<file path="config.mk">
export PLATFORM = asap7
export DESIGN_NAME = mem_access_unit
export DESIGN_NICKNAME = d
export VERILOG_FILES = /design/src/rtl/mem_access_unit.sv
export SDC_FILE = /design/constraint.sdc
export NUM_CORES = 1
export LEC_CHECK = 0
export ABC_AREA = 1
export BUFFER_PORTS_ARGS = -buffer_cell BUFx3_ASAP7_75t_R
export CAP_MARGIN = 25
export CORE_ASPECT_RATIO = 0.9
export CORE_MARGIN = 2
export CORE_UTILIZATION = 45
export CORNER = BC
export DETAILED_ROUTE_END_ITERATION = 8
export GPL_TIMING_DRIVEN = 0
export PLACE_DENSITY = 0.73
export SETUP_SLACK_MARGIN = 40.0
export SYNTH_ARGS = -nofsm -noshare
export SYNTH_HDL_FRONTEND = slang
export SYNTH_SLANG_ARGS = --single-unit
</file>
<file path="constraint.sdc">
# times in ps, capacitances in fF
create_clock -name Clk -period 420 [get_ports Clk]
set_input_delay 0 -clock Clk [delete_from_list [all_inputs] [get_ports Clk]]
set_output_delay 0 -clock Clk [all_outputs]
set_load 3 [all_outputs]
</file>
<file path="src/rtl/mem_access_unit.sv">
// rtl/mem_access_unit.sv - multicycle fetch/load/store sequencer in front of the unified memory
//
// Purpose:
//   Arbitrates between instruction-fetch and data load/store requests, runs
//   each accepted access as a fixed ACCESS -> RESP two-cycle sequence against a
//   memory with combinational read data, and latches read results into the
//   Instruction Register (IR) and Memory Data Register (MDR).
//
// Ports:
//   Clk, Reset_n                  clock, synchronous active-low reset
//   FetchReq/FetchAddr            fetch request (held until FetchGnt)
//   FetchGnt, Instr, InstrValid   fetch accept pulse, IR contents, IR-updated pulse
//   DataReq/DataWe/DataAddr/
//   DataWData                     load/store request (held until DataGnt)
//   DataGnt, DataRData, DataValid data accept pulse, MDR contents, done pulse
//   AddrErr                       out-of-range flag, pulses with the Valid
//   Busy                          sequencer not idle
//   MemAddress/MemWriteData/
//   MemWriteEnable, MemData       memory-side address, write port, read data

module mem_access_unit #(
  parameter int DEPTH = 1024,
  parameter int AW    = 32,
  parameter int DW    = 32
) (
  input  logic          Clk,
  input  logic          Reset_n,

  input  logic          FetchReq,
  input  logic [AW-1:0] FetchAddr,
  output logic          FetchGnt,
  output logic [DW-1:0] Instr,
  output logic          InstrValid,

  input  logic          DataReq,
  input  logic          DataWe,
  input  logic [AW-1:0] DataAddr,
  input  logic [DW-1:0] DataWData,
  output logic          DataGnt,
  output logic [DW-1:0] DataRData,
  output logic          DataValid,

  output logic          AddrErr,
  output logic          Busy,

  output logic [AW-1:0] MemAddress,
  output logic [DW-1:0] MemWriteData,
  output logic          MemWriteEnable,
  input  logic [DW-1:0] MemData
);

  localparam logic [1:0] IDLE   = 2'd0;
  localparam logic [1:0] ACCESS = 2'd1;
  localparam logic [1:0] RESP   = 2'd2;

  logic [1:0]    state;
  logic [AW-1:0] acc_addr;
  logic [DW-1:0] acc_wdata;
  logic          acc_data;      // 1 = data access, 0 = fetch
  logic          acc_we;        // data access is a store
  logic          acc_oor;       // address was >= DEPTH at accept time
  logic          last_was_data; // winner of the most recent conflict
  logic [DW-1:0] ir;
  logic [DW-1:0] mdr;

  logic arb_point;
  logic any_req;
  logic conflict;
  logic win_data;
  logic fetch_oor;
  logic data_oor;

  // Arbitration only feeds register inputs; no request input reaches an
  // output port combinationally.
  assign arb_point = (state == IDLE) || (state == RESP);
  assign any_req   = FetchReq || DataReq;
  assign conflict  = FetchReq && DataReq;
  // On a conflict the side that lost the previous conflict wins; the flag
  // resets to 0 so the first conflict after reset goes to data.
  assign win_data  = conflict ? !last_was_data : DataReq;
  assign fetch_oor = (FetchAddr >= AW'(DEPTH));
  assign data_oor  = (DataAddr  >= AW'(DEPTH));

  always_ff @(posedge Clk) begin
    if (!Reset_n) begin
      state         <= IDLE;
      acc_addr      <= '0;
      acc_wdata     <= '0;
      acc_data      <= 1'b0;
      acc_we        <= 1'b0;
      acc_oor       <= 1'b0;
      last_was_data <= 1'b0;
      ir            <= '0;
      mdr           <= '0;
    end else begin
      case (state)
        IDLE, RESP: begin
          if (arb_point && any_req) begin
            state    <= ACCESS;
            acc_data <= win_data;
            acc_we   <= win_data && DataWe;
            acc_addr <= win_data ? DataAddr : FetchAddr;
            acc_oor  <= win_data ? data_oor : fetch_oor;
            // Write data only matters for stores; keep it clean otherwise.
            acc_wdata <= (win_data && DataWe) ? DataWData : '0;
            if (conflict) begin
              last_was_data <= win_data;
            end
          end else begin
            state <= IDLE;
          end
        end

        ACCESS: begin
          state <= RESP;
          // Out-of-range reads return zero instead of whatever the memory
          // drives for an unmapped address.
          if (!acc_data) begin
            ir <= acc_oor ? '0 : MemData;
          end else if (!acc_we) begin
            mdr <= acc_oor ? '0 : MemData;
          end
        end

        default: begin
          state <= IDLE;
        end
      endcase
    end
  end

  logic in_access;
  logic in_resp;
  logic store_access;

  assign in_access    = (state == ACCESS);
  assign in_resp      = (state == RESP);
  assign store_access = acc_data && acc_we;

  assign FetchGnt   = in_access && !acc_data;
  assign DataGnt    = in_access &&  acc_data;
  assign InstrValid = in_resp   && !acc_data;
  assign DataValid  = in_resp   &&  acc_data;
  assign AddrErr    = in_resp   &&  acc_oor;
  assign Busy       = (state != IDLE);

  assign Instr     = ir;
  assign DataRData = mdr;

  // Memory-side signals are parked at zero outside the ACCESS cycle; the
  // write strobe exists only for the single ACCESS edge of an in-range store.
  assign MemAddress     = in_access ? acc_addr : '0;
  assign MemWriteData   = (in_access && store_access) ? acc_wdata : '0;
  assign MemWriteEnable = in_access && store_access && !acc_oor;

endmodule

</file>
==> reports/metrics.cfg, run 1 <==
[outcome]
status = finished, violations left
violations = hold timing

[yosys]
syn_inst = 826
avgSynthCellArea_sq_um = 0.120
syn-num-nets = 959
seq_area_frac_synth_pct = 39.3
synth_seq_cells = 134
yosys_warnings = 1
synth_cell_types = 24
syn_area_sq_um = 99.3

[clock_tree]
cts_buffers = 17
cts_setup_buffers = 0
cts_tree = built
cts_max_level = 4
cts_root_buf = BUFx4
cts.repair.resized = 0
clk_pin_slew_ps = 12
cts_sinks = 134
clkLatencyLatePin_ps = 62
cts_max_path_buffers = 2

[critical_path]
arrival_ps = 243
required_ps = 420
path_max_fanout = 10
setup.worst_path.start_class = flop
critPathKind = reg -> out
end_kind = primary output

[sta]
min_period_over_period_pct = 57.9
setup_ws_ps = 177
final_hold_viol_count = 1
final.setup_skew_ps = 3.40
holdWs_ps = -1.69
relSlewSlack_pct = 81.3
final.setup.tns_ps = 0
finalSetupViolations = 0
max_slew.worst_pin.slew_ps = 59.8
max_freq_ghz = 4.12
grt_setup_unrepaired = false
slew_viol_final = 0
fin_crit_ps = 243

[pwr]
p_per_area_mw_per_mm2 = 9650
ir_drop_uv = 4640
leakage_nw = 114

[final_layout]
n_antenna_cell = 0
fill_cells = 954
layout-drive-gt1-share_pct = 66.8
multi_input_area_sq_um = 47.9
area_growth_pct = 67.8
fin_area_sq_um = 167
fin_nets = 1709
seq_area_sq_um = 39.1

[routing]
wirelength_microns = 3410
drc_errors = 0
vias = 10200
drt_iter0_drc = 118
vias_per_cell = 6.04
ant_nets = 0
firstDrtPassIters = 4
wl_per_cell_microns = 2.01

[global_route]
grt_overflow = 0
grt_max_degree = 17
grt_pass1_wl_microns = 4560
grt_pass1_vias = 8642
gr-usage-all-layers_pct = 10.1

[min_path]
hp-class = in -> reg

[floorplanning]
rows = 51
die_h_microns = 18.1
coreArea_sq_um = 215
fp.dieArea_sq_um = 356
initial_core_util_pct = 46.2
die_x_microns = 19.7
io_pins = 268

[place]
globalplace.congestion = 0.567
place_hpwl_microns = 2210
pre_cts_slack_ps = 242
post_dp_cell_area_sq_um = 126
port_buffers = 266

[flow_run]
max-cap-violations = 0

synthesized netlist by cell type:
cell type / instances / area share, %
INVx3: 2 / 0.15
AND2x4: 10 / 1.5
AND3x4: 1 / 0.21
BUFx3: 12 / 1.1
AO21x1: 53 / 4.7
INVx1: 142 / 6.3
OAI21x1: 1 / 0.12
OA21x2: 103 / 11
AOI21x1: 9 / 1.1
BUFx2: 33 / 2.4
AND3x1: 43 / 3.8
INVx4: 1 / 0.088
OA211x2: 34 / 4.0
BUFx5: 1 / 0.12
BUFx6f: 14 / 2.1
BUFx4f: 2 / 0.23
INVx2: 1 / 0.059
OR2x2: 1 / 0.088
NOR2x1: 59 / 5.2
NAND2x2: 3 / 0.44
DFFHQNx1: 134 / 39
AND2x2: 80 / 7.0
OAI22x1: 33 / 4.8
NAND2x1: 54 / 4.8
worst max-delay path, stage by stage (launching register included):
cell and delay (ps):
DFFHQNx1 45, INVx1 19, AND3x1 23, BUFx6f 14, NAND2x1 21, BUFx6f 26
NOR2x1 11, BUFx3 16
worst paths after layout:
| kind | cells after the start | end | startpoint | slack, ps |
|---|---|---|---|---|
| min | 4 | acc_we | Reset_n | -2 |
| min reg2reg | 1 | Instr[22] | Instr[22] | 36 |
| max | 7 | MemWriteData[5] | acc_data | 177 |
| max reg2reg | 8 | DataRData[21] | state[1] | 229 |
per-stage QoR:
step / util (%) / cells / total power, W
floorplan: - / 826 / 0.000763
global placement: 58.4 / 1194 / 0.000858
detailed placement: 58.4 / 1194 / 0.000859
CTS: 70.2 / 1475 / 0.00155
global route: 77.6 / 1691 / 0.00164
finish: 77.6 / 1691 / 0.00161
where the power goes:
group	internal (W)	switching, W	leakage [nW]
logic	0.000234	0.000176	85.3
clock network	0.000429	0.000223	6.52
registers	0.000527	0.0000178	21.8
total	0.00119	0.000417	114
placed cells by master (no fill, tap or decap), types with 2 or more instances in the layout:
master / Yosys / routed
BUFx2: 33 / 499
BUFx3: 12 / 278
INVx1: 142 / 142
DFFHQNx1: 134 / 134
OA21x2: 103 / 103
AND2x2: 80 / 80
NOR2x1: 59 / 59
NAND2x1: 54 / 54
AO21x1: 53 / 53
AND3x1: 43 / 43
OA211x2: 34 / 34
OAI22x1: 33 / 33
BUFx10: 0 / 16
BUFx6f: 14 / 14
AND2x4: 10 / 10
AOI21x1: 9 / 9
BUFx24: 0 / 4
BUFx12: 0 / 4
NAND2x2: 3 / 3
INVx5: 0 / 3
INVx3: 2 / 2
BUFx4f: 2 / 2
CKINVDCx5p33: 0 / 2
per-layer routing:
layer / GRT usage [%] / up-vias / wire length, microns
M1: - / 4125 / -
M2: 20.0 / 5242 / 1150
M3: 19.2 / 676 / 1620
M4: 6.61 / 163 / 465
M5: 3.66 / 2 / 172
M6: 0 / 0 / 0
M7: 0 / - / 0
timing repair:
action / in CTS / in global routing
endpoints found under the setup margin: 0 / 0
endpoints found under the hold margin: 133 / 62
hold buffers: 249 / 216
registers in the layout, indices dropped and copies added (netlist names):
name and flops:
state 2, Instr 32, acc_we 1, acc_data 1
last_was_data 1, acc_oor 1, acc_wdata 32, acc_addr 32
DataRData 32
kinds of logic after synthesis:
family / Yosys count / synth area share, %
and+or+nand+nor: 251 / 23.0
DFF: 134 / 39.3
AOI/OAI and AO/OA: 233 / 25.3
buffers and inverters: 208 / 12.4
cell type report:
type	count	area share [%]
clock buffer	26	3.67
inverter	146	3.90
timing repair buffer	731	34.3
sequential	134	23.4
clock inverter	6	0.639
tap	102	1.78
multi-input combinational	484	28.8
buffer	62	3.51
Power figures use the tool's default switching activity.
==> inputs of run 2 (changes only) <==
Settings changed: PLACE_DENSITY 0.73 to 0.76.
Clock period 420 ps to 211 ps, I/O delays scaled along.
==> run 2 against run 1 <==
The flow finishes with violations (setup timing). Flip-flop and latch count unchanged. Combinational power increased by 130%. Sequential power increased by 100%. Die area unchanged. Worst hold slack improved by 4.1 ps. Final area increased by 7.3%. Global-route usage increased by 0.44 points. Critical path depth increased by 1. Clock skew increased by 0.61 ps. Clock power increased by 70%. Critical path type unchanged. Critical endpoint is now MemWriteData[8]. Largest cell class unchanged. Largest power group unchanged.
==> reports/metrics.cfg, run 2 (synthesis results as in run 1) <==
[final_layout]
fin_cells = 1740
layout-drive-gt1-share_pct = 69.2
fill_cells = 768
fin_nets = 1758
final_common_cell = BUFx2
n_antenna_cell = 0
seq_area_sq_um = 39.1
mostFrequentLayoutCells = BUFx2 (478), BUFx3 (267), INVx1 (141), DFFHQNx1 (134), OA21x2 (103)
multi_input_area_sq_um = 49.4
area_growth_pct = 80.1

[global_route]
grt_max_degree = 17
grt_pass1_wl_microns = 4730
grt_pass1_vias = 9044
gr-usage-all-layers_pct = 10.5
grt_overflow = 0

[critical_path]
required_ps = 211
critPathMaxStageDelay_ps = 38
critPathKind = reg -> out
path_max_fanout = 8
end_kind = primary output
setup.worst_path.start_class = flop
slowest_stage = DFFHQNx1
path_delay_family = buffers and inverters
timing.critical_path.buf_inv = 5
cp_common_cell = BUFx6f
critical_path.cell_chain = BUFx6f -> INVx5 -> AND3x1 -> BUFx6f -> NAND2x2 -> BUFx6f -> NOR2x1 -> BUFx3
arrival_ps = 225

[flow_run]
max-cap-violations = 0

[pwr]
p_per_area_mw_per_mm2 = 17600
leakage_nw = 128
ir_drop_uv = 9620

[min_path]
hp-class = in -> reg

[routing]
vias_per_cell = 6.43
firstDrtPassIters = 4
drc_errors = 0
routed-wl-m4_microns = 549
vias = 11200
drt_iter0_drc = 183
wirelength_microns = 4190
ant_nets = 0
wl_per_cell_microns = 2.41
dr_wl_m3_microns = 2150
wl_m2_microns = 1310

[floorplanning]
coreArea_sq_um = 215
rows = 51
die_x_microns = 19.7
io_pins = 268
fp.dieArea_sq_um = 356
initial_core_util_pct = 46.2
die_h_microns = 18.1

[outcome]
violations = setup timing
status = finished, violations left

[sta]
final.setup_skew_ps = 4.00
fin_crit_ps = 225
final_hold_viol_count = 0
holdWs_ps = 2.40
grt_setup_unrepaired = true
slew_viol_final = 0
final.setup.tns_ps = -386
max_freq_ghz = 4.44
min_period_over_period_pct = 107
max_slew.worst_pin.slew_ps = 47.1
finalSetupViolations = 55
setup_ws_ps = -14.0
relSlewSlack_pct = 85.3

[clock_tree]
cts_root_buf = BUFx4
cts_sinks = 134
cts_tree = built
cts_buffers = 17
cts_max_level = 4
cts_max_path_buffers = 2
clk_pin_slew_ps = 13
clkLatencyLatePin_ps = 62

[place]
place_hpwl_microns = 2220
pre_cts_slack_ps = 32.5
post-place-cells = 1194
globalplace.congestion = 0.559
port_buffers = 266

run 2: worst register-to-register path: stages, from the launching register on:
cell and delay [ps]:
DFFHQNx1 39, BUFx6f 16, BUFx3 13, BUFx6f 12
OA21x2 18, BUFx6f 18, INVx8 13, BUFx12f 23
AO21x1 19, OA211x2 23
run 2: timing repair:
item                       in CTS  in global routing
gates resized for setup       103                102
setup buffers                  16                 23
hold endpoints to repair      133                 96
gates cloned                    9                 14
pin swaps                      15                 21
setup endpoints to repair      88                192
hold buffers                  251                201
run 2: final timing paths:
path,cells past startpoint,slack (ps),end,from
min,6,2,DataRData[0],MemData[0]
max,8,-14,MemWriteData[8],state[0]
min reg2reg,1,37,Instr[6],Instr[6]
max reg2reg,9,14,acc_addr[8],state[0]
run 2: layer usage:
metal | vias to the layer above | global-route usage, % | share of wire (%)
M7 | - | 0 | 0
M4 | 182 | 5.99 | 13
M1 | 4223 | - | -
M6 | 0 | 0 | 0
M3 | 946 | 20.4 | 51
M2 | 5829 | 21.3 | 31
M5 | 0 | 3.85 | 4.3
run 2: where the power goes:
group / internal [W] / total (W) / switching [W]
combinational: 0.000557 / 0.000953 / 0.000396
clock: 0.000656 / 0.00111 / 0.000458
sequential: 0.00105 / 0.00109 / 0.0000389
run 2: final cells by class:
type | count | area share (%)
plain buffers | 62 | 4.98
clock buffers | 22 | 2.61
clock inverters | 10 | 0.660
inverters | 146 | 3.70
multi-input cells | 484 | 27.6
flip-flops and latches | 134 | 21.8
well taps | 102 | 1.66
repair buffers | 779 | 36.9
repair inverters | 1 | 0.0489
run 2: metrics by stage:
stage | total power, W | utilization [%] | instance area (sq um)
global route | 0.00321 | 83.3 | 179
CTS | 0.00296 | 72.6 | 156
global placement | 0.00171 | 58.4 | 126
finish | 0.00315 | 83.3 | 179
detailed placement | 0.00171 | 58.4 | 126
floorplan | 0.00152 | - | 99.3
==> inputs of run 3 (changes only) <==
Settings changed: CORE_UTILIZATION 45 to 39, PLACE_DENSITY 0.76 to 0.68.
==> run 3 against run 2 <==
Largest power group is now sequential cells. First-iteration DRC count down 15%. Final area up 0.23%. Sequential power about the same. Flip-flop and latch count unchanged. The flow still finishes with violations (setup timing). Register-to-register slack better by 3 ps.
==> reports/metrics.cfg, run 3 (synthesis results as in run 1) <==
[outcome]
status = finished, violations left
violations = setup timing

[global_route]
grt_pass1_vias = 8832
grt_pass1_wl_microns = 4770
grt_overflow = 0
grt_max_degree = 17
gr-usage-all-layers_pct = 9.54

[critical_path]
critPathKind = reg -> out
reg2reg_depth = 10
path_max_fanout = 5
critical_path.cell_chain = BUFx6f -> INVx5 -> AND3x1 -> BUFx6f -> NAND2x2 -> BUFx6f -> NOR2x1 -> BUFx3
regToRegEndpoint = Instr[25]
required_ps = 211
slowest_stage = DFFHQNx1
crit_start = state[0]
r2r-start = state[0]
cp_common_cell = BUFx6f
regToRegSetupSlack_ps = 17
critPathMaxStageDelay_ps = 37
setup.worst_path.start_class = flop
timing.critical_path.buf_inv = 5
arrival_ps = 222
path_delay_family = buffers and inverters
end_kind = primary output

[place]
port_buffers = 266
place_hpwl_microns = 2280
globalplace.congestion = 0.556

[routing]
dr_wl_m3_microns = 1850
routed-wl-m4_microns = 466
drt_iter0_drc = 156
wl_per_cell_microns = 2.17
wl_m2_microns = 1290
drc_errors = 0
vias_per_cell = 6.06
firstDrtPassIters = 4
vias = 10600
ant_nets = 0
wirelength_microns = 3790

[final_layout]
final_common_cell = BUFx2
fin_util_pct = 72.1
fin_nets = 1760
n_antenna_cell = 0
mostFrequentLayoutCells = BUFx2 (492), BUFx3 (257), INVx1 (141), DFFHQNx1 (134), OA21x2 (103)
layout-drive-gt1-share_pct = 69.9
fill_cells = 1079
area_growth_pct = 80.5

[min_path]
hp-class = in -> reg
worstHoldStart = DataAddr[13]
holdPathEnd = acc_addr[13]
hold_path_depth = 7

[sta]
max_slew.worst_pin.slew_ps = 47.5
final_hold_viol_count = 0
min_period_over_period_pct = 105
relSlewSlack_pct = 85.2
fin_crit_ps = 222
finalSetupViolations = 25
setup_ws_ps = -11.0
holdWs_ps = 1.78
grt_setup_unrepaired = true
final.setup_skew_ps = 3.18
slew_viol_final = 0
max_freq_ghz = 4.50

[floorplanning]
io_pins = 268
die_h_microns = 19.1
initial_core_util_pct = 40.0
die_x_microns = 20.8
fp.dieArea_sq_um = 399
rows = 55
coreArea_sq_um = 249

[pwr]
ir_drop_uv = 5670
pwr-share-clk_pct = 34.4
leakage_nw = 128
internal_power_w = 0.00216
pwr-share-comb_pct = 30.1
p_per_area_mw_per_mm2 = 17000
p_seq_share_pct = 35.5
p_sw_share_pct = 29.3
p_switching_w = 0.000897

[clock_tree]
clk_pin_slew_ps = 13
cts_max_path_buffers = 2
cts_tree = built
cts_max_level = 4
cts_root_buf = BUFx4
clkLatencyLatePin_ps = 62
cts_buffers = 17
cts_sinks = 134

[flow_run]
max-cap-violations = 0

## run 3: per-layer routing
| metal | part of all wire (%) | global-route usage, % |
|---|---|---|
| M2 | 34 | 19.3 |
| M7 | 0 | 0 |
| M3 | 49 | 18.6 |
| M5 | 4.5 | 3.13 |
| M4 | 12 | 5.71 |
| M6 | 0.21 | 0 |
## run 3: power groups by stage
stage               clock (W)  combinational [W]  sequential (W)
floorplan                   0           0.000409         0.00111
global placement            0           0.000598         0.00111
detailed placement          0           0.000599         0.00111
CTS                   0.00105           0.000764         0.00108
global route          0.00109           0.000950         0.00109
finish                0.00105           0.000920         0.00109
## run 3: worst max-delay path by stage
| stage | end | slack (ps) | depth (start not counted) |
|---|---|---|---|
| after floorplan | DataRData[10] | 46 | 7 |
| after global routing | MemWriteData[8] | -19 | 8 |
| after CTS | MemWriteData[16] | -8 | 8 |
| after detailed placement | DataRData[16] | 31 | 7 |
| final | MemWriteData[4] | -11 | 8 |
| after global placement | DataRData[17] | 32 | 7 |
## run 3: what timing repair did
item                                   in CTS  in global routing
setup buffers                              13                 15
cloned                                     10                 11
hold buffers                              252                215
setup endpoints to repair                  98                192
gates resized for setup                    96                105
endpoints found under the hold margin     133                104
pin swaps                                  55                 27
## run 3: through the flow
| step | total power, W | TNS, ps | setup WS, ps | instance area, sq um | cells |
|---|---|---|---|---|---|
| after floorplan | 0.00152 | 0 | 46.0 | 99.3 | 826 |
| after global placement | 0.00171 | 0 | 32.3 | 126 | 1202 |
| after detailed placement | 0.00171 | 0 | 31.5 | 126 | 1202 |
| after CTS | 0.00290 | -181 | -7.93 | 156 | 1509 |
| after global routing | 0.00313 | -493 | -19.0 | 179 | 1750 |
| final | 0.00306 | -224 | -11.0 | 179 | 1750 |
## run 3: area by class of cell
class,instances,area (sq um),area share (%)
repair inverters,1,0.117,0.0650
repair buffers,779,65.2,36.4
clock inverters,13,2.00,1.11
plain buffers,62,8.88,4.95
clock buffers,19,3.92,2.19
inverters,146,6.62,3.69
flip-flops and latches,134,39.1,21.8
well taps,110,3.21,1.79
multi-input cells,486,50.3,28.1
## run 3: worst reg2reg max path, stage by stage (launching register included)
cell,delay (ps)
DFFHQNx1,37
BUFx6f,17
BUFx3,14
BUFx6f,12
NOR2x2,10
NAND2x2,10
BUFx3,15
BUFx6f,16
BUFx12f,17
AO21x1,16
OA211x2,27
